**src/rtl/number_splitter.sv**
```systemverilog
// ============================================================================
//  Module      : number_splitter
//  Description : Binary-to-decimal token streamer. Serial double-dabble, then
//                MS-digit-first 4-bit tokens over valid/ready. Define
//                SIGNED_EN for two's-complement input with a leading minus token.
//  Revision    : 1.0 - initial release
// ============================================================================
`default_nettype none

module number_splitter #(
    parameter int         WIDTH       = 32,
    parameter int         DIGITS      = 10,
    parameter logic [3:0] MINUS_TOKEN = 4'hB
) (
    input  logic             clk,
    input  logic             clear_n,
    input  logic             start,
    input  logic [WIDTH-1:0] number,
    output logic             busy,
    output logic [3:0]       token,
    output logic             token_valid,
    input  logic             token_ready,
    output logic             token_last,
    output logic             done
);

    localparam int c_BW = DIGITS * 4;
    localparam int c_IW = (DIGITS > 1) ? $clog2(DIGITS) : 1;
    localparam int c_CW = $clog2(WIDTH + 1);

    typedef enum logic [2:0] {
        S_IDLE  = 3'd0,
        S_CONV  = 3'd1,
        S_ALIGN = 3'd2,
        S_SIGN  = 3'd3,
        S_EMIT  = 3'd4
    } state_t;

    state_t            r_state;
    logic [WIDTH-1:0]  r_shift;
    logic [c_BW-1:0]   r_bcd;
    logic [c_CW-1:0]   r_cnt;
    logic [c_IW-1:0]   r_idx;
    logic              r_neg;

    logic              w_neg;
    logic [WIDTH-1:0]  w_mag;
    logic [c_BW-1:0]   w_adj;
    logic [c_IW-1:0]   w_msd;
    logic [c_IW-1:0]   w_idx_dec;
    logic              w_hs;

`ifdef SIGNED_EN
    assign w_neg = number[WIDTH-1];
    assign w_mag = number[WIDTH-1] ? (~number + 1'b1) : number;
`else
    assign w_neg = 1'b0;
    assign w_mag = number;
`endif

    assign w_idx_dec = r_idx - c_IW'(1);
    assign w_hs      = token_valid & token_ready;

    function automatic logic [3:0] digit_at(input logic [c_BW-1:0] bcd,
                                            input logic [c_IW-1:0] idx);
        logic [3:0] result;
        result = 4'd0;
        for (int d = 0; d < DIGITS; d++) begin
            if (idx == c_IW'(d)) result = bcd[d*4 +: 4];
        end
        return result;
    endfunction

    // Double-dabble correction applied before each shift
    always_comb begin
        w_adj = r_bcd;
        for (int d = 0; d < DIGITS; d++) begin
            if (r_bcd[d*4 +: 4] >= 4'd5) w_adj[d*4 +: 4] = r_bcd[d*4 +: 4] + 4'd3;
        end
    end

    // Highest nonzero digit; an all-zero result leaves index 0 so "0" is emitted
    always_comb begin
        w_msd = '0;
        for (int d = 0; d < DIGITS; d++) begin
            if (r_bcd[d*4 +: 4] != 4'd0) w_msd = c_IW'(d);
        end
    end

    always_ff @(posedge clk or negedge clear_n) begin
        if (!clear_n) begin
            r_state     <= S_IDLE;
            r_shift     <= '0;
            r_bcd       <= '0;
            r_cnt       <= '0;
            r_idx       <= '0;
            r_neg       <= 1'b0;
            busy        <= 1'b0;
            token       <= 4'd0;
            token_valid <= 1'b0;
            token_last  <= 1'b0;
            done        <= 1'b0;
        end else begin
            done <= 1'b0;
            case (r_state)
                S_IDLE: begin
                    if (start) begin
                        r_shift <= w_mag;
                        r_neg   <= w_neg;
                        r_bcd   <= '0;
                        r_cnt   <= c_CW'(WIDTH);
                        busy    <= 1'b1;
                        r_state <= S_CONV;
                    end
                end
                S_CONV: begin
                    {r_bcd, r_shift} <= {w_adj[c_BW-2:0], r_shift, 1'b0};
                    r_cnt            <= r_cnt - c_CW'(1);
                    if (r_cnt == c_CW'(1)) r_state <= S_ALIGN;
                end
                S_ALIGN: begin
                    r_idx   <= w_msd;
                    r_state <= r_neg ? S_SIGN : S_EMIT;
                end
                S_SIGN: begin
                    if (!token_valid) begin
                        token       <= MINUS_TOKEN;
                        token_last  <= 1'b0;
                        token_valid <= 1'b1;
                    end else if (token_ready) begin
                        // Sign accepted: first digit follows with no bubble
                        token      <= digit_at(r_bcd, r_idx);
                        token_last <= (r_idx == '0);
                        r_state    <= S_EMIT;
                    end
                end
                S_EMIT: begin
                    if (!token_valid) begin
                        token       <= digit_at(r_bcd, r_idx);
                        token_last  <= (r_idx == '0);
                        token_valid <= 1'b1;
                    end else if (w_hs) begin
                        if (r_idx == '0) begin
                            token       <= 4'd0;
                            token_valid <= 1'b0;
                            token_last  <= 1'b0;
                            busy        <= 1'b0;
                            done        <= 1'b1;
                            r_state     <= S_IDLE;
                        end else begin
                            r_idx      <= w_idx_dec;
                            token      <= digit_at(r_bcd, w_idx_dec);
                            token_last <= (w_idx_dec == '0);
                        end
                    end
                end
                default: r_state <= S_IDLE;
            endcase
        end
    end

endmodule

`default_nettype wire
```
**config.mk**
```make
export PLATFORM = asap7
export DESIGN_NAME = number_splitter
export DESIGN_NICKNAME = d
export VERILOG_FILES = /design/src/rtl/number_splitter.sv
export SDC_FILE = /design/constraint.sdc
export NUM_CORES = 1
export LEC_CHECK = 0
export ABC_AREA = 1
export BUFFER_PORTS_ARGS = -buffer_cell BUFx2_ASAP7_75t_R
export CORE_ASPECT_RATIO = 0.75
export CORE_MARGIN = 1
export CORE_UTILIZATION = 26
export CORNER = BC
export DETAILED_ROUTE_END_ITERATION = 12
export SYNTH_ARGS = -nofsm -noshare
export SYNTH_HDL_FRONTEND = slang
export SYNTH_SLANG_ARGS = --single-unit
```
**constraint.sdc**
```tcl
# times in ps, capacitances in fF
create_clock -name clk -period 170 [get_ports clk]
set_input_delay 8.5 -clock clk [delete_from_list [all_inputs] [get_ports clk]]
set_output_delay 8.5 -clock clk [all_outputs]
set_load 1 [all_outputs]
```
**asap7_excerpts/config.mk**
```make
# Excerpt of asap7/config.mk
# A value set with ?= is a default, which the design's own settings replace.
export DONT_USE_CELLS          = *x1p*_ASAP7* *xp*_ASAP7*
export DONT_USE_CELLS          += SDF* ICG*
export IO_PLACER_H             ?= M4
export IO_PLACER_V             ?= M5
export MIN_ROUTING_LAYER       ?= M2
export MIN_CLK_ROUTING_LAYER   ?= M4
export MAX_ROUTING_LAYER       ?= M7
```
**asap7_excerpts/tech.lef**
```lef
# Excerpt of asap7/lef/asap7_tech_1x_201209.lef
LAYER M2
  TYPE ROUTING ;
  DIRECTION HORIZONTAL ;
  WIDTH 0.018 ;
  PITCH 0.045 0.036 ;
END M2
LAYER M3
  TYPE ROUTING ;
  DIRECTION VERTICAL ;
  PITCH 0.036 ;
  WIDTH 0.018 ;
END M3
LAYER M4
  TYPE ROUTING ;
  DIRECTION HORIZONTAL ;
  PITCH 0.048 ;
  WIDTH 0.024 ;
END M4
LAYER M5
  TYPE ROUTING ;
  DIRECTION VERTICAL ;
  PITCH 0.048 ;
  WIDTH 0.024 ;
END M5
LAYER M6
  TYPE ROUTING ;
  DIRECTION HORIZONTAL ;
  PITCH 0.064 ;
  WIDTH 0.032 ;
END M6
LAYER M7
  TYPE ROUTING ;
  DIRECTION VERTICAL ;
  PITCH 0.064 ;
  WIDTH 0.032 ;
  TYPE ROUTING ;
  DIRECTION VERTICAL ;
END M7
# Excerpt of asap7/lef/asap7sc7p5t_28_R_1x_220121a.lef
SITE asap7sc7p5t
  CLASS CORE ;
  SIZE 0.054 BY 0.270 ;
END asap7sc7p5t
```
**asap7_excerpts/setRC.tcl**
```tcl
# Excerpt of asap7/setRC.tcl
# kohm/um and fF/um, for estimates until the routed wires are extracted.
set_layer_rc -layer M2 -resistance 4.62311E-02 -capacitance 1.84542E-01
set_layer_rc -layer M3 -resistance 3.63251E-02 -capacitance 1.53955E-01
set_layer_rc -layer M4 -resistance 2.03083E-02 -capacitance 1.89434E-01
set_layer_rc -layer M5 -resistance 1.93005E-02 -capacitance 1.71593E-01
set_layer_rc -layer M6 -resistance 1.18619E-02 -capacitance 1.76146E-01
set_layer_rc -layer M7 -resistance 1.25311E-02 -capacitance 1.47030E-01
set_wire_rc -signal -resistance 3.23151E-02 -capacitance 1.73323E-01
set_wire_rc -clock -resistance 5.13971E-02 -capacitance 1.44549E-01
```
**asap7_excerpts/cells.lib**
```liberty
/* Excerpt of the cell library that the flow read, with its values unchanged. Cells: for some kinds
   of gate, the type with the most instances after synthesis of run 1. Some cells of the worst setup
   path after layout of run 1 are included. Some of that path's arcs have their delay table, in
   full. Units and nominal conditions, the same in each file, are given once. Everything else is
   left out. */
/* asap7/lib/NLDM/asap7sc7p5t_INVBUF_RVT_FF_nldm_220122.lib.gz */
library (asap7sc7p5t_INVBUF_RVT_FF_nldm_211120) {
  delay_model : table_lookup;
  capacitive_load_unit (1,ff);
  leakage_power_unit : "1pW";
  time_unit : "1ps";
  voltage_unit : "1V";
  nom_temperature : 0;
  nom_voltage : 0.77;
  operating_conditions (PVT_0P77V_0C) {
    process : 1;
    temperature : 0;
    voltage : 0.77;
  }
  cell (INVx1_ASAP7_75t_R) {
    area : 0.04374;
    leakage_power () {
      value : 32.6162;
    }
    pin (Y) {
      direction : output;
      function : "!A";
    }
    pin (A) {
      direction : input;
      capacitance : 0.683716;
    }
  }
}
/* asap7/lib/NLDM/asap7sc7p5t_SIMPLE_RVT_FF_nldm_211120.lib.gz */
library (asap7sc7p5t_SIMPLE_RVT_FF_nldm_250407) {
  lu_table_template (delay_template_7x7) {
    variable_1 : input_net_transition;
    variable_2 : total_output_net_capacitance;
  }
  cell (NAND2x1_ASAP7_75t_R) {
    area : 0.08748;
    cell_leakage_power : 73.0228;
    leakage_power () {
      value : 73.0228;
    }
    pin (Y) {
      direction : output;
      function : "(!A) + (!B)";
    }
    pin (A) {
      direction : input;
      capacitance : 1.07898;
    }
    pin (B) {
      direction : input;
      capacitance : 1.08055;
    }
  }
  cell (NAND2x2_ASAP7_75t_R) {
    area : 0.1458;
    pin (Y) {
      direction : output;
      function : "(!A) + (!B)";
      timing () {
        related_pin : "A";
        timing_sense : negative_unate;
        timing_type : combinational;
        cell_fall (delay_template_7x7) {
          index_1 ("5, 10, 20, 40, 80, 160, 320");
          index_2 ("1.44, 2.88, 5.76, 11.52, 23.04, 46.08, 92.16");
          values ( \
            "5.64315, 7.15703, 10.1113, 15.9659, 27.6464, 50.9501, 97.5674", \
            "6.47203, 8.15721, 11.1602, 17.0432, 28.7303, 52.0622, 98.6618", \
            "7.55502, 9.50071, 12.9205, 19.0294, 30.757, 54.0853, 100.771", \
            "8.84472, 11.3247, 15.4334, 22.4071, 34.7201, 58.1157, 104.785", \
            "9.82737, 13.1816, 18.6241, 27.1977, 41.3642, 66.0782, 112.858", \
            "9.48937, 14.1898, 21.6248, 33.0977, 50.7967, 79.3096, 128.75", \
            "6.15772, 12.6646, 22.8923, 38.6075, 62.0056, 97.6461, 154.945" \
          );
        }
      }
    }
    pin (A) {
      direction : input;
      capacitance : 2.09909;
    }
    pin (B) {
      direction : input;
      capacitance : 2.22176;
    }
  }
  cell (NOR2x1_ASAP7_75t_R) {
    area : 0.08748;
    cell_leakage_power : 45.8729;
    leakage_power () {
      value : 45.8729;
    }
    pin (Y) {
      direction : output;
      function : "(!A * !B)";
    }
    pin (A) {
      direction : input;
      capacitance : 1.08944;
    }
    pin (B) {
      direction : input;
      capacitance : 1.10419;
    }
  }
}
/* asap7/lib/NLDM/asap7sc7p5t_SEQ_RVT_FF_nldm_220123.lib */
library (asap7sc7p5t_SEQ_RVT_FF_nldm_220123) {
  lu_table_template (delay_template_7x7) {
    variable_1 : input_net_transition;
    variable_2 : total_output_net_capacitance;
  }
  cell (DFFASRHQNx1_ASAP7_75t_R) {
    area : 0.37908;
    leakage_power () {
      value : 190.671;
    }
    pin (QN) {
      direction : output;
      function : "IQN";
      timing () {
        related_pin : "CLK";
        timing_sense : non_unate;
        timing_type : rising_edge;
        cell_rise (delay_template_7x7) {
          index_1 ("5, 10, 20, 40, 80, 160, 320");
          index_2 ("0.72, 1.44, 2.88, 5.76, 11.52, 23.04, 46.08");
          values ( \
            "36.9439, 40.4758, 46.3054, 55.9834, 72.4464, 103.23, 163.707", \
            "38.459, 42.001, 47.8334, 57.5094, 74.0094, 104.727, 165.441", \
            "41.1668, 44.7092, 50.5411, 60.2201, 76.7139, 107.432, 168.159", \
            "45.1073, 48.6359, 54.4694, 64.1477, 80.6348, 111.372, 172.001", \
            "50.24, 53.786, 59.6159, 69.2883, 85.7843, 116.456, 177.253", \
            "56.9003, 60.432, 66.263, 75.9417, 92.3965, 123.158, 183.723", \
            "64.9872, 68.507, 74.3301, 83.9773, 100.474, 131.281, 191.669" \
          );
        }
      }
    }
    pin (CLK) {
      direction : input;
      capacitance : 0.503152;
    }
    pin (D) {
      direction : input;
      capacitance : 0.623429;
    }
    pin (RESETN) {
      direction : input;
      capacitance : 0.802909;
    }
    pin (SETN) {
      direction : input;
      capacitance : 1.16446;
    }
    ff (IQN,IQNN) {
      clear : "!SETN";
      clocked_on : "CLK";
      next_state : "!D";
      preset : "!RESETN";
    }
  }
}
```
# ---- Use of the excerpt's cells after synthesis of run 1
# cell_type count area_um2
set synth_cells_by_type {}
lappend synth_cells_by_type {DFFASRHQNx1 93 35.254}
lappend synth_cells_by_type {INVx1 91 3.980}
lappend synth_cells_by_type {NAND2x1 65 5.686}
lappend synth_cells_by_type {NOR2x1 61 5.336}
lappend synth_cells_by_type {NAND2x2 9 1.312}
lappend synth_cells_by_type {{types not in the excerpt (33)} 338 37.879}
lappend synth_cells_by_type {{all cells} 657 89.448}

# ---- Worst setup path after layout of run 1, arc by arc
# Extracted parasitics: loads include the wires, and delays are computed at the effective capacitance, not at the whole load.
dict set report layout_path_start {
  path_type {register -> register}
  launch_clk_at_ps 43.8
}
# cell_type pins edges input_wire_delay_ps in_slew_ps output_load_fF cell_delay_ps t_out_ps
set layout_path_arcs {}
lappend layout_path_arcs {DFFASRHQNx1 {CLK to QN} {rise to rise} 0.0 14.8 4.42 54.1 98.0}
lappend layout_path_arcs {INVx2 {A to Y} {rise to fall} 0.3 37.6 3.09 12.6 110.9}
lappend layout_path_arcs {NOR2x2 {B to Y} {fall to rise} 0.2 16.1 11.37 21.9 133.0}
lappend layout_path_arcs {NAND2x2 {A to Y} {rise to fall} 1.9 39.5 8.61 17.8 152.7}
lappend layout_path_arcs {OA22x2 {B1 to Y} {fall to fall} 2.1 29.6 1.71 24.7 179.5}
lappend layout_path_arcs {NAND3x1 {A to Y} {fall to rise} 0.2 9.7 1.68 11.3 191.0}
lappend layout_path_arcs {NOR2x1 {B to Y} {rise to fall} 0.4 21.6 2.23 13.8 205.2}
lappend layout_path_arcs {OAI21x1 {A1 to Y} {fall to rise} 0.5 17.7 0.92 11.7 217.3}
dict set report layout_path_end {
  arrival_ps 217.4
  required_ps 198.5
  slack_ps -18.9
}

==> metrics list, run 1 <==
- On the critical path, the stage with the largest delay is an instance of DFFASRHQNx1.
- Drt drc: 0
- Global routing M4 resource utilization: 1.84%
- The synthesized netlist contains 38 unique library cells.
* Diodes inserted: 0
- The total count of hold-check failures in the final report came to 0.
- M2 is the most crowded layer.
- Global routing consumed, on the M2 layer, 17.5% of the routing resources.
- Routability congestion estimate from global placement: 0.597
- M3 GRT Util: 10.8%
* Total via count after detailed routing: 7324
- For this design the static power due to leakage is 67.0 nW.
- Global routing finished with a remaining overflow of 0.
* Drt first pass iters: 4
- Data on the critical path arrives at its endpoint at 217 ps.
* Vias in the first global route: 6266
- Level count of the clock H-tree: 3
- At the later pin of the worst-skew pair, clock insertion delay measures 44 ps.
- Drt first-iter violations: 156
- Endpoint kind of the worst setup timing path: register
* Share of cells above drive strength 1: 35.1%
- Clock-pin slew was measured on the worst setup and hold paths at 16 ps.
* Hold_ws: 1.76 ps
- Failing checks: negative setup slack
- Prior to clock tree synthesis, the placed netlist has a worst setup slack of -17.0 ps.
* Avg Inst Size Synth: 0.136 µm²
- Type of the worst setup path: reg2reg
- Syn Std Cell Area: 89.4 µm²
* Most frequent standard cell in the layout excluding fill and tap cells: BUFx2
- The clock arrives with 3.19 ps of skew.
- For the pin with the worst max-slew slack, the measured transition is 60.5 ps.
* Initial Utilization: 26.3%
* Height of the die: 18.1 µm
* Top-Level Pins: 44
* Top library cells by usage in the layout, fill and taps aside: BUFx2 (101), DFFASRHQNx1 (93), TIEHIx1 (93)
- After detailed routing, the average wire length per cell comes to 2.12 µm.
- Post-detail-place hpwl: 1.62 mm
* Via density: 6.81
* Clock tree from TritonCTS: built
- IR analysis of the VDD net gives a maximum drop of 16900 µV.
* Final setup fails: 72
* Unrepaired setup endpoints after global routing: yes
- In this run the deepest clock path goes through 2 buffers.
- Tot GR Track Use: 6.33%
- Maximum number of pins on one net before global-route repair: 26
- Number of buffer cells added on primary ports: 43
* Fmax achieved: 5290 MHz
- The tool flagged a number of max-cap violations equal to 0.
* Die ar.: 423 µm²
- Status: complete, but fails checks
- Flop and latch count out of synthesis: 93
- In this run the horizontal extent of the chip is 23.4 µm.
- Fillers: 1552
- Core Rows: 59
* Endpoint required time on the critical path: 198 ps
- Number of antenna-violating nets in the routed design: 0
* Critical path peak fanout: 8
* Final period utilization: 111%
- Post-layout worst setup margin: -18.9 ps
- For this run, the number of Yosys warnings is 1.
- The smallest clock period supported by the final layout is computed as 189 ps.
* Worst stage delay on the critical path: 54 ps
- After the last flow step, the layout net total stands at 988.
- The worst setup path is launched from a register.
- Root Buffer Master: BUFx8
- Power density over cell area: 47400 nW/µm²
- Clock tree synthesis inserted a total of 9 buffers.
* Worst min-delay path class: in2reg
* Number of sinks handled by clock tree synthesis: 93
- The signal on the critical path passes through INVx2, NOR2x2, NAND2x2, OA22x2, NAND3x1, NOR2x1, OAI21x1.
- Wire length reported by the detailed router: 2.28 mm
* Seq/Total Area, Yosys: 39.4%
- Count of mapped cells out of synthesis: 657
- Wire length of the first global-routing pass: 3.37 mm
* Area added between synthesis and finish: 32.6%
- The number of pins with negative max-slew slack in the final report was 0.
- In this run the tightest slew margin relative to its limit is 81.1%.
- In this run the standard cell core region covers 341 µm².
-- Yosys cell counts (all sizes together) --
master / number / area, µm²
AND2: 20 / 1.92
AND3: 29 / 2.65
AO21: 46 / 4.05
AO22: 16 / 2.10
AO221: 14 / 2.04
AO32: 40 / 4.67
AOI21: 11 / 1.28
AOI211: 4 / 0.700
AOI22: 12 / 1.75
BUF: 30 / 2.38
DFFASRHQN: 93 / 35.3
INV: 108 / 5.13
NAND2: 74 / 7.00
NAND3: 17 / 2.73
NOR2: 70 / 6.65
NOR3: 3 / 0.481
OA21: 10 / 1.02
OA211: 1 / 0.117
OA22: 2 / 0.292
OAI21: 32 / 3.73
OAI22: 8 / 1.17
OR2: 2 / 0.175
OR4: 2 / 0.204
OR5: 1 / 0.117
TIEHI: 1 / 0.0437
XOR2: 11 / 1.79
-- what timing repair did --
item | 4_1_cts | 5_1_grt
endpoints found under the setup margin | 80 | 81
setup buffers | 8 | 14
endpoints found under the hold margin | 52 | 2
pin swaps | 10 | 25
gates cloned | 3 | 7
resized for setup | 19 | 51
hold buffers | 55 | 2
-- through the flow --
step	instances	util (%)	cell area (µm²)	TNS (ps)	power, W
floorplan	749	-	93.8	-398	0.00369
global placement	970	31.2	106	-246	0.00446
detailed placement	970	31.2	106	-285	0.00448
global route	1075	34.8	119	-767	0.00582
CTS	1052	33.7	115	-162	0.00528
finish	1075	34.8	119	-490	0.00562
-- cell type report --
| type | instances | area [µm²] | share of cell area (%) |
|---|---|---|---|
| Clock buffer | 11 | 1.82 | 1.54 |
| Multi-Input combinational cell | 425 | 47.5 | 40.0 |
| Timing Repair inverter | 1 | 0.117 | 0.0983 |
| Tap cell | 118 | 3.44 | 2.90 |
| Clock inverter | 5 | 0.714 | 0.602 |
| Sequential cell | 93 | 35.3 | 29.7 |
| Tie cell | 93 | 4.07 | 3.43 |
| Timing Repair Buffer | 221 | 20.4 | 17.2 |
| Inverter | 108 | 5.28 | 4.45 |
-- worst max-delay path, delay by kind of cell, from the launching register on --
| family | cells | cell delay, ps |
|---|---|---|
| buffers and inverters | 1 | 13 |
| and+or+nand+nor | 4 | 65 |
| DFF | 1 | 54 |
| AOI/OAI and AO/OA | 2 | 36 |
-- logic make-up (layout without fill, tap and decap cells) --
family / Yosys count / after routing / synth area share (%)
other cells: 1 / 93 / 0.0489
xor+xnor: 11 / 11 / 2.00
simple gates: 218 / 218 / 24.5
compound gates: 196 / 196 / 25.6
buf+inv: 138 / 346 / 8.39
flops: 93 / 93 / 39.4
-- where the power goes --
group	internal, W	switching (W)
logic	0.00176	0.00196
registers	0.00108	0.000203
clock network	0.000297	0.000325
total	0.00314	0.00249
-- layer usage --
layer  routed length, µm  part of all wire (%)
M3                   978                    43
M6                     2                 0.088
M5                    31                   1.4
M2                  1010                    44
M4                   254                    11
M7                     0                     0
-- registers in the layout, summed over array words and instances (netlist names), 3 cells and up --
name and cells:
r_idx 4, r_shift 32, r_state 3, r_bcd 40
r_cnt 6, token 4
-- final timing paths --
| check | startpoint | end | slack, ps | cells past startpoint |
|---|---|---|---|---|
| max in group asynchronous | clear_n | r_bcd[28] | 135 | 4 |
| hold / removal | number[17] | r_shift[17] | 2 | 4 |
| setup reg to reg | r_idx[3] | token[0] | -19 | 7 |
| min in group asynchronous | clear_n | r_bcd[26] | 10 | 4 |
| setup / recovery | r_idx[3] | token[0] | -19 | 7 |
| hold reg to reg | r_cnt[5] | r_cnt[5] | 38 | 1 |
Power figures use the tool's default switching activity.
==> run 2: changes to the inputs <==
==> constraint.sdc (replaced) <==
# times in ps, capacitances in fF
create_clock -name clk -period 243 [get_ports clk]
set_input_delay 24.3 -clock clk [delete_from_list [all_inputs] [get_ports clk]]
set_output_delay 24.3 -clock clk [all_outputs]
set_load 1 [all_outputs]
==> run 2 against run 1 <==
  * The run now ends clean
  * Via count decreased by 9.0%
  * Sequential power shrank 25%
  * Total power down 42%
  * Global-route usage decreased by 0.42 points
  * Sequential share of layout area up 4.7 points
  * Routed wire length shrank 9.8%
  * Non-clock buffer count is 153 lower
  * Critical path depth is 2 lower
  * Combinational power down 51%
  * Maximum frequency down 13%
  * Critical path type unchanged
  * Highest routed layer is now M5
==> metrics list, run 2 (synthesis gave the netlist of run 1 again) <==
- Total internal power: 0.00171 W (was 0.00314 W)
- The count of routing violations after the opening detailed-route iteration was 222 (was 156).
- Final setup fails: 0 (was 72)
* Maximum number of pins on one net before global-route repair: 47 (was 26)
- The global router's overall resource usage was 5.90% (was 6.33%).
- The number of pins with negative max-slew slack in the final report was 0 (unchanged).
- The worst-case hold slack came to 1.20 ps (was 1.76 ps).
- Unrepaired setup endpoints after global routing: no (was yes).
* Root Buffer Master: BUFx8 (unchanged)
- The sum of negative setup slack came to 0 ps (was -490 ps).
* Number of buffers inserted for hold repair after clock tree synthesis: 16 (was 55)
* Combinational Power Share: 56.7% (was 66.1%)
- The area overhead of the layout relative to synthesis came to 14.3% (was 32.6%).
* Height of the die: 18.1 µm (unchanged)
- Fmax achieved: 4600 MHz (was 5290 MHz)
- The weighted congestion reported at the end of routability-driven placement is 0.571 (was 0.597).
* Initial Utilization: 26.3% (unchanged)
* Drt drc: 0 (unchanged)
- The total number of placement rows came to 59 (unchanged).
* Total via count after detailed routing: 6663 (was 7324)
- Horizontal die dimension: 23.4 µm (unchanged)
- The critical path required time was 282 ps (was 198 ps).
* Crit path time final: 218 ps (was 189 ps)
* Share of cells above drive strength 1: 20.6% (was 35.1%)
* Wire length of the first global-routing pass: 3.18 mm (was 3.37 mm)
* Type of the worst setup path: reg2reg (unchanged)
- Critical path peak fanout: 22 (was 8)
* Endpoint kind of the worst setup timing path: register (unchanged)
- Die ar.: 423 µm² (unchanged)
- The count of antenna-violating nets left after detailed routing came to 0 (unchanged).
- Number of buffer cells added on primary ports: 43 (unchanged)
- The peak ir drop on the vdd network came to 11800 µV (was 16900 µV).
- Level count of the clock H-tree: 3 (unchanged)
- The pin slew with the least headroom to its limit is 108 ps (was 60.5 ps).
- The number of buffers on the longest clock path is 2 (unchanged).
* Avg WL per Cell: 2.23 µm (was 2.12 µm)
* Status: finished clean (was complete, but fails checks)
* Largest registers: r_bcd: 40 flops, r_shift: 32 flops, r_cnt: 6 flops (unchanged)
- Post-CTS setup-driven buffer insertion count: 0 (was 8)
- Post-detail-place hpwl: 1.53 mm (was 1.62 mm)
- The detailed-router iteration count before antenna repair is 4 (unchanged).
- The leakage component of the power was 50.4 nW (was 67.0 nW).
- Fin nets: 834 (was 988)
- The total CTS buffers came to 9 (unchanged).
- Top-Level Pins: 44 (unchanged)
* Wire length reported by the detailed router: 2.05 mm (was 2.28 mm)
* Largest register FFs: 40 (unchanged)
- Diodes inserted: 0 (unchanged)
* Clock slew at reported path FFs: 14 ps (was 16 ps)
- Share of power burned in registers: 29.4% (was 22.8%)
- The mean number of vias per cell is 7.24 (was 6.81).
- The switching power came to 0.00154 W (was 0.00249 W).
- The final non-filler cell total is 920 (was 1075).
* Count of cells resized by post-cts repair: 0 (was 19)
- Max capacitance violation total: 0 (unchanged)
- The clock network fraction of total power came to 13.9% (was 11.1%).
- Skew final: 3.27 ps (was 3.19 ps)
* Endpoint arrival time on the critical path: 256 ps (was 217 ps)
* Insertion delay to the later sink of the worst-skew pair: 44 ps (about the same)
- The final global-route overflow total is 0 (unchanged).
* Top library cells by usage in the layout, fill and taps aside: DFFASRHQNx1 (93), TIEHIx1 (93), INVx1 (91) (was BUFx2 (101), DFFASRHQNx1 (93), TIEHIx1 (93))
- The area inside the core boundary came to 341 µm² (unchanged).
- The CTS tree was built (unchanged).
- Fillers: 1576 (was 1552)
- The number of placed cells counting well taps came to 889 (was 970).
* Vias in the first global route: 5869 (was 6266)
* Final period utilization: 89.5% (was 111%)
* Worst min-delay path class: in2async (was in2reg)
* Net switching share of the total power: 47.3% (was 44.2%)
* Power density over cell area: 31800 nW/µm² (was 47400 nW/µm²)
- The register with the most flip-flops is r_bcd (unchanged).
* Number of sinks handled by clock tree synthesis: 93 (unchanged)
- Relative slew slack: 66.2% (was 81.1%)
- Startpoint type of the worst setup path: register (unchanged)
- The fraction of the core area covered by cells at the end of the flow came to 30.0% (was 34.8%).
- Final number of hold-violating endpoints: 0 (unchanged)
run 2: cell types whose count changed in the layout (fill, tap and decap cells not counted), sizes merged:
cell / before / now
BUF: 232 / 81
CKINVDC: 1 / 0
INV: 113 / 110
run 2: final timing paths:
path	start	endpoint	slack, ps	cells past startpoint
worst max-delay path	r_state[0]	r_bcd[39]	25	5
worst min-delay path	clear_n	r_bcd[21]	1	2
worst max register to register	r_state[0]	r_bcd[39]	25	5
worst min register to register	busy	busy	39	1
max in group asynchronous	clear_n	token_valid	160	3
min in group clk	number[14]	r_shift[14]	6	3
run 2: final cells by class:
class | count | area [µm²] | share of cell area (%)
clock buffers | 13 | 2.23 | 2.18
inverters | 108 | 5.13 | 5.02
well taps | 118 | 3.44 | 3.36
repair buffers | 68 | 5.32 | 5.20
tie cells | 93 | 4.07 | 3.98
multi-input cells | 425 | 46.6 | 45.6
clock inverters | 2 | 0.190 | 0.185
flip-flops and latches | 93 | 35.3 | 34.5
run 2: metal layers:
| layer | wire [µm] | track usage [%] | up-vias |
|---|---|---|---|
| M4 | 207 | 1.63 | 39 |
| M3 | 871 | 9.97 | 433 |
| M5 | 30 | 0.918 | 0 |
| M2 | 944 | 16.5 | 3768 |
| M1 | - | - | 2423 |
| M6 | 0 | 0 | 0 |
| M7 | 0 | 0 | - |
run 2: power groups by stage:
| stage | clock network, W | registers, W | logic (W) |
|---|---|---|---|
| 3_5_place_dp | 0 | 0.000965 | 0.00184 |
| 2_1_floorplan | 0 | 0.000913 | 0.00165 |
| 4_1_cts | 0.000461 | 0.000955 | 0.00184 |
| 5_1_grt | 0.000475 | 0.000968 | 0.00193 |
| 6_report | 0.000453 | 0.000955 | 0.00184 |
| 3_3_place_gp | 0 | 0.000964 | 0.00183 |
run 2: worst max-delay path, stage by stage, from the launching register on:
cell and delay [ps]:
DFFASRHQNx1 61, INVx2 25, OA21x2 37, INVx3 21, BUFx6f 24, AO32x1 29
run 2: stage by stage:
stage,setup WS (ps),total power (W),area [µm²]
2_1_floorplan,52.1,0.00256,93.5
3_3_place_gp,32.3,0.00279,98.7
3_5_place_dp,32.8,0.00280,98.7
4_1_cts,28.9,0.00326,102
5_1_grt,19.1,0.00338,102
6_report,25.5,0.00325,102
==> run 3: changes to the inputs <==
- CORE_UTILIZATION: 26 -> 30
==> run 3 against run 2 <==
  * Clock-buffer cell count stayed put
  * Critical path type unchanged
  * Flip-flop and latch count did not move
  * Critical endpoint is now token[0]
  * Largest power group unchanged
  * Register-to-register slack barely moved
==> metrics list, run 3 (synthesis gave the netlist of run 1 again) <==
* Drt first-iter violations: 211 (was 222)
* Worst slew pin tran: 222 ps (was 108 ps)
* Placed cell areas: 98.3 µm² (was 98.7 µm²)
- Cell Count Post-Placement: 881 (was 889)
- The number of buffers on the longest clock path was 2 (unchanged).
* Drt first pass iters: 4 (unchanged)
- The H-tree depth reported by CTS is 3 (unchanged).
* Final number of hold-violating endpoints: 0 (unchanged)
- Final setup fails: 0 (unchanged)
- Endpoint kind of the worst setup timing path: register (unchanged)
- The area of the multi-input gates came to 46.6 µm² (unchanged).
* Wire length of the first global-routing pass: 3.16 mm (was 3.18 mm)
- Clock slew at reported path FFs: 22 ps (was 14 ps)
- The number of pins with negative max-slew slack in the final report came to 0 (unchanged).
- The startpoint of the most critical register-to-register path is r_state[2] (was r_state[0]).
- Placeable core region: 295 µm² (was 341 µm²)
- Routability congestion estimate from global placement: 0.600 (was 0.571)
* Total internal power: 0.00161 W (was 0.00171 W)
- The worst setup margin is 26.2 ps (was 25.5 ps).
- The path category of the worst min-delay check is in2reg (was in2async).
- Static leakage power: 50.8 nW (was 50.4 nW)
- Sum Neg Setup Slack: 0 ps (unchanged)
- Master of the slowest instance on the critical path: DFFASRHQNx1 (unchanged)
- Insertion delay to the later sink of the worst-skew pair: 52 ps (was 44 ps)
- The portion of the clock cycle consumed by the worst path in the final layout is 89.2% (was 89.5%).
- Leaving out fill and tap cells, the most frequent cell in the layout is BUFx2.
- Area added between synthesis and finish: 15.7% (was 14.3%)
- Inserted Clock Buffers: 9 (unchanged)
- Vias in the first global route: 5885 (was 5869)
- The final global-route overflow total is 0 (unchanged).
* Cell type with the highest occurrence count on the critical path: OAI21x1
* Maximum VDD drop: 7970 µV (was 11800 µV)
- The worst-case hold slack was 3.03 ps (was 1.20 ps).
- The post-cts resize count came to 0 (unchanged).
- The proportion of layout cells with a drive suffix above 1 came to 23.8% (was 20.6%).
- The power density over the cells came to 30300 nW/µm² (was 31800 nW/µm²).
* Fmax achieved: 4610 MHz (was 4600 MHz)
- Status: finished clean (unchanged)
- The maximum net fanout on the critical path came to 8 (was 22).
- Number of antenna-violating nets in the routed design: 0 (unchanged)
* Combinational Power Share: 59.0% (was 56.7%)
- Top-Level Pins: 44 (unchanged)
* Largest registers: r_bcd: 40 flops, r_shift: 32 flops, r_cnt: 6 flops (unchanged)
- Drt drc: 0 (unchanged)
* CP cell instances: INVx4, AND3x1, AO21x2, OAI21x1, INVx3, OAI21x1, OAI21x1 (was INVx2, OA21x2, INVx3, BUFx6f, AO32x1)
- The net count of the finished layout came to 867 (was 834).
* Critical Path Start: r_state[2] (was r_state[0])
- Via density: 7.07 (was 7.24)
- The category of the critical setup timing path is reg2reg (unchanged).
- The x dimension of the die was 21.9 µm (was 23.4 µm).
- Final Instance Area: 104 µm² (was 102 µm²)
* Post-detail-place hpwl: 1.48 mm (was 1.53 mm)
- Endpoint required time on the critical path: 281 ps (was 282 ps)
- The sequential power share is 30.2% (was 29.4%).
- The total number of vias was 6684 (was 6663).
- The data arrival time of the worst path came to 254 ps (was 256 ps).
* Crit path time final: 217 ps (was 218 ps)
- Largest register FFs: 40 (unchanged)
- The quantity of I/O buffers inserted on ports was 43 (unchanged).
* Diodes inserted: 0 (unchanged)
- The clock network fraction of total power was 10.8% (was 13.9%).
- The number of max-capacitance violations reported is 0 (unchanged).
* Root Buffer Master: BUFx4 (was BUFx8)
* Most flop-heavy register: r_bcd (unchanged)
* Fillers: 1424 (was 1576)
- Maximum number of pins on one net before global-route repair: 94 (was 47)
* Unrepaired setup endpoints after global routing: no (unchanged)
- Clock tree from TritonCTS: built (unchanged)
* Combined buffer and inverter count along the critical path: 2 (was 3)
* Number of sinks handled by clock tree synthesis: 93 (unchanged)
- Net switching power of the design: 0.00153 W (was 0.00154 W)
- Skew final: 3.91 ps (was 3.27 ps)
* Tot GR Track Use: 6.73% (was 5.90%)
- Core Rows: 55 (was 59)
- Net switching share of the total power: 48.7% (was 47.3%)
- Family with the most delay on the worst path: compound AO/OA/AOI/OAI gates (was buffers and inverters)
- Post-place setup slack: 34.5 ps (was 32.8 ps)
- The die extent in y is 17.0 µm (was 18.1 µm).
- The register area is 35.3 µm² (unchanged).
- Number of standard cells in the layout, taps in and fillers out: 946 (was 920)
- Worst stage delay on the critical path: 60 ps (was 61 ps)
- The kind of start point of the critical path was a register (unchanged).
* Wire length reported by the detailed router: 2.03 mm (was 2.05 mm)
- The tightest slew margin relative to the limit was 30.7% (was 66.2%).
- The initial cell density of the core came to 30.3% (was 26.3%).
- The die area was 372 µm² (was 423 µm²).
* Top library cells by usage in the layout, fill and taps aside: BUFx2 (95), DFFASRHQNx1 (93), TIEHIx1 (93) (was DFFASRHQNx1 (93), TIEHIx1 (93), INVx1 (91))
- Avg WL per Cell: 2.15 µm (was 2.23 µm)
* Beginning of the worst hold path: start
[run 3: cell count changes in the layout (fill, tap and decap cells not counted)]
| cell | previous run | this run |
|---|---|---|
| INVx3 | 2 | 4 |
| INVx5 | 2 | 1 |
| BUFx6f | 4 | 2 |
| BUFx3 | 5 | 7 |
| BUFx4 | 0 | 9 |
| BUFx8 | 11 | 0 |
| BUFx2 | 60 | 95 |
[run 3: power groups by stage]
stage	sequential [W]	clock, W	combinational [W]
after floorplan	0.000913	0	0.00165
after global placement	0.000961	0	0.00183
after detailed placement	0.000961	0	0.00183
after CTS	0.000948	0.000346	0.00185
after global routing	0.000962	0.000361	0.00195
final	0.000948	0.000338	0.00185
[run 3: layer usage]
metal  routed length [µm]  GRT usage [%]
M7                      0              0
M6                      0              0
M5                     29           1.06
M4                    218           2.49
M3                    857           11.2
M2                    927           18.5
[run 3: metrics by stage]
step	power [W]	utilization [%]
final	0.00314	35.1
after floorplan	0.00256	-
after detailed placement	0.00279	33.3
after global placement	0.00279	33.3
after CTS	0.00314	35.1
after global routing	0.00327	35.1
[run 3: area by class of cell]
type / instances / share of cell area (%)
Clock buffer: 13 / 1.32
Sequential cell: 93 / 34.1
Multi-Input combinational cell: 425 / 45.1
Clock inverter: 3 / 0.225
Tap cell: 110 / 3.10
Tie cell: 93 / 3.93
Inverter: 108 / 4.96
Timing Repair Buffer: 101 / 7.35
[run 3: path summary, 6_finish.rpt]
kind | to | slack [ps] | depth (start not counted)
max | token[0] | 26 | 7
min reg2reg | r_cnt[5] | 39 | 1
min in group asynchronous | r_bcd[20] | 8 | 4
max reg2reg | token[0] | 26 | 7
max in group asynchronous | r_shift[31] | 165 | 4
min | r_state[0] | 3 | 2
[run 3: worst reg2reg max path, stage delays in order, from the launching register on]
cell and delay (ps):
DFFASRHQNx1 60, INVx4 16, AND3x1 30, AO21x2 20, OAI21x1 31, INVx3 23
OAI21x1 13, OAI21x1 10
[run 3: timing repair]
action                                 4_1_cts  5_1_grt
hold buffers                                48        1
setup buffers                                0        0
endpoints found under the hold margin       43        1
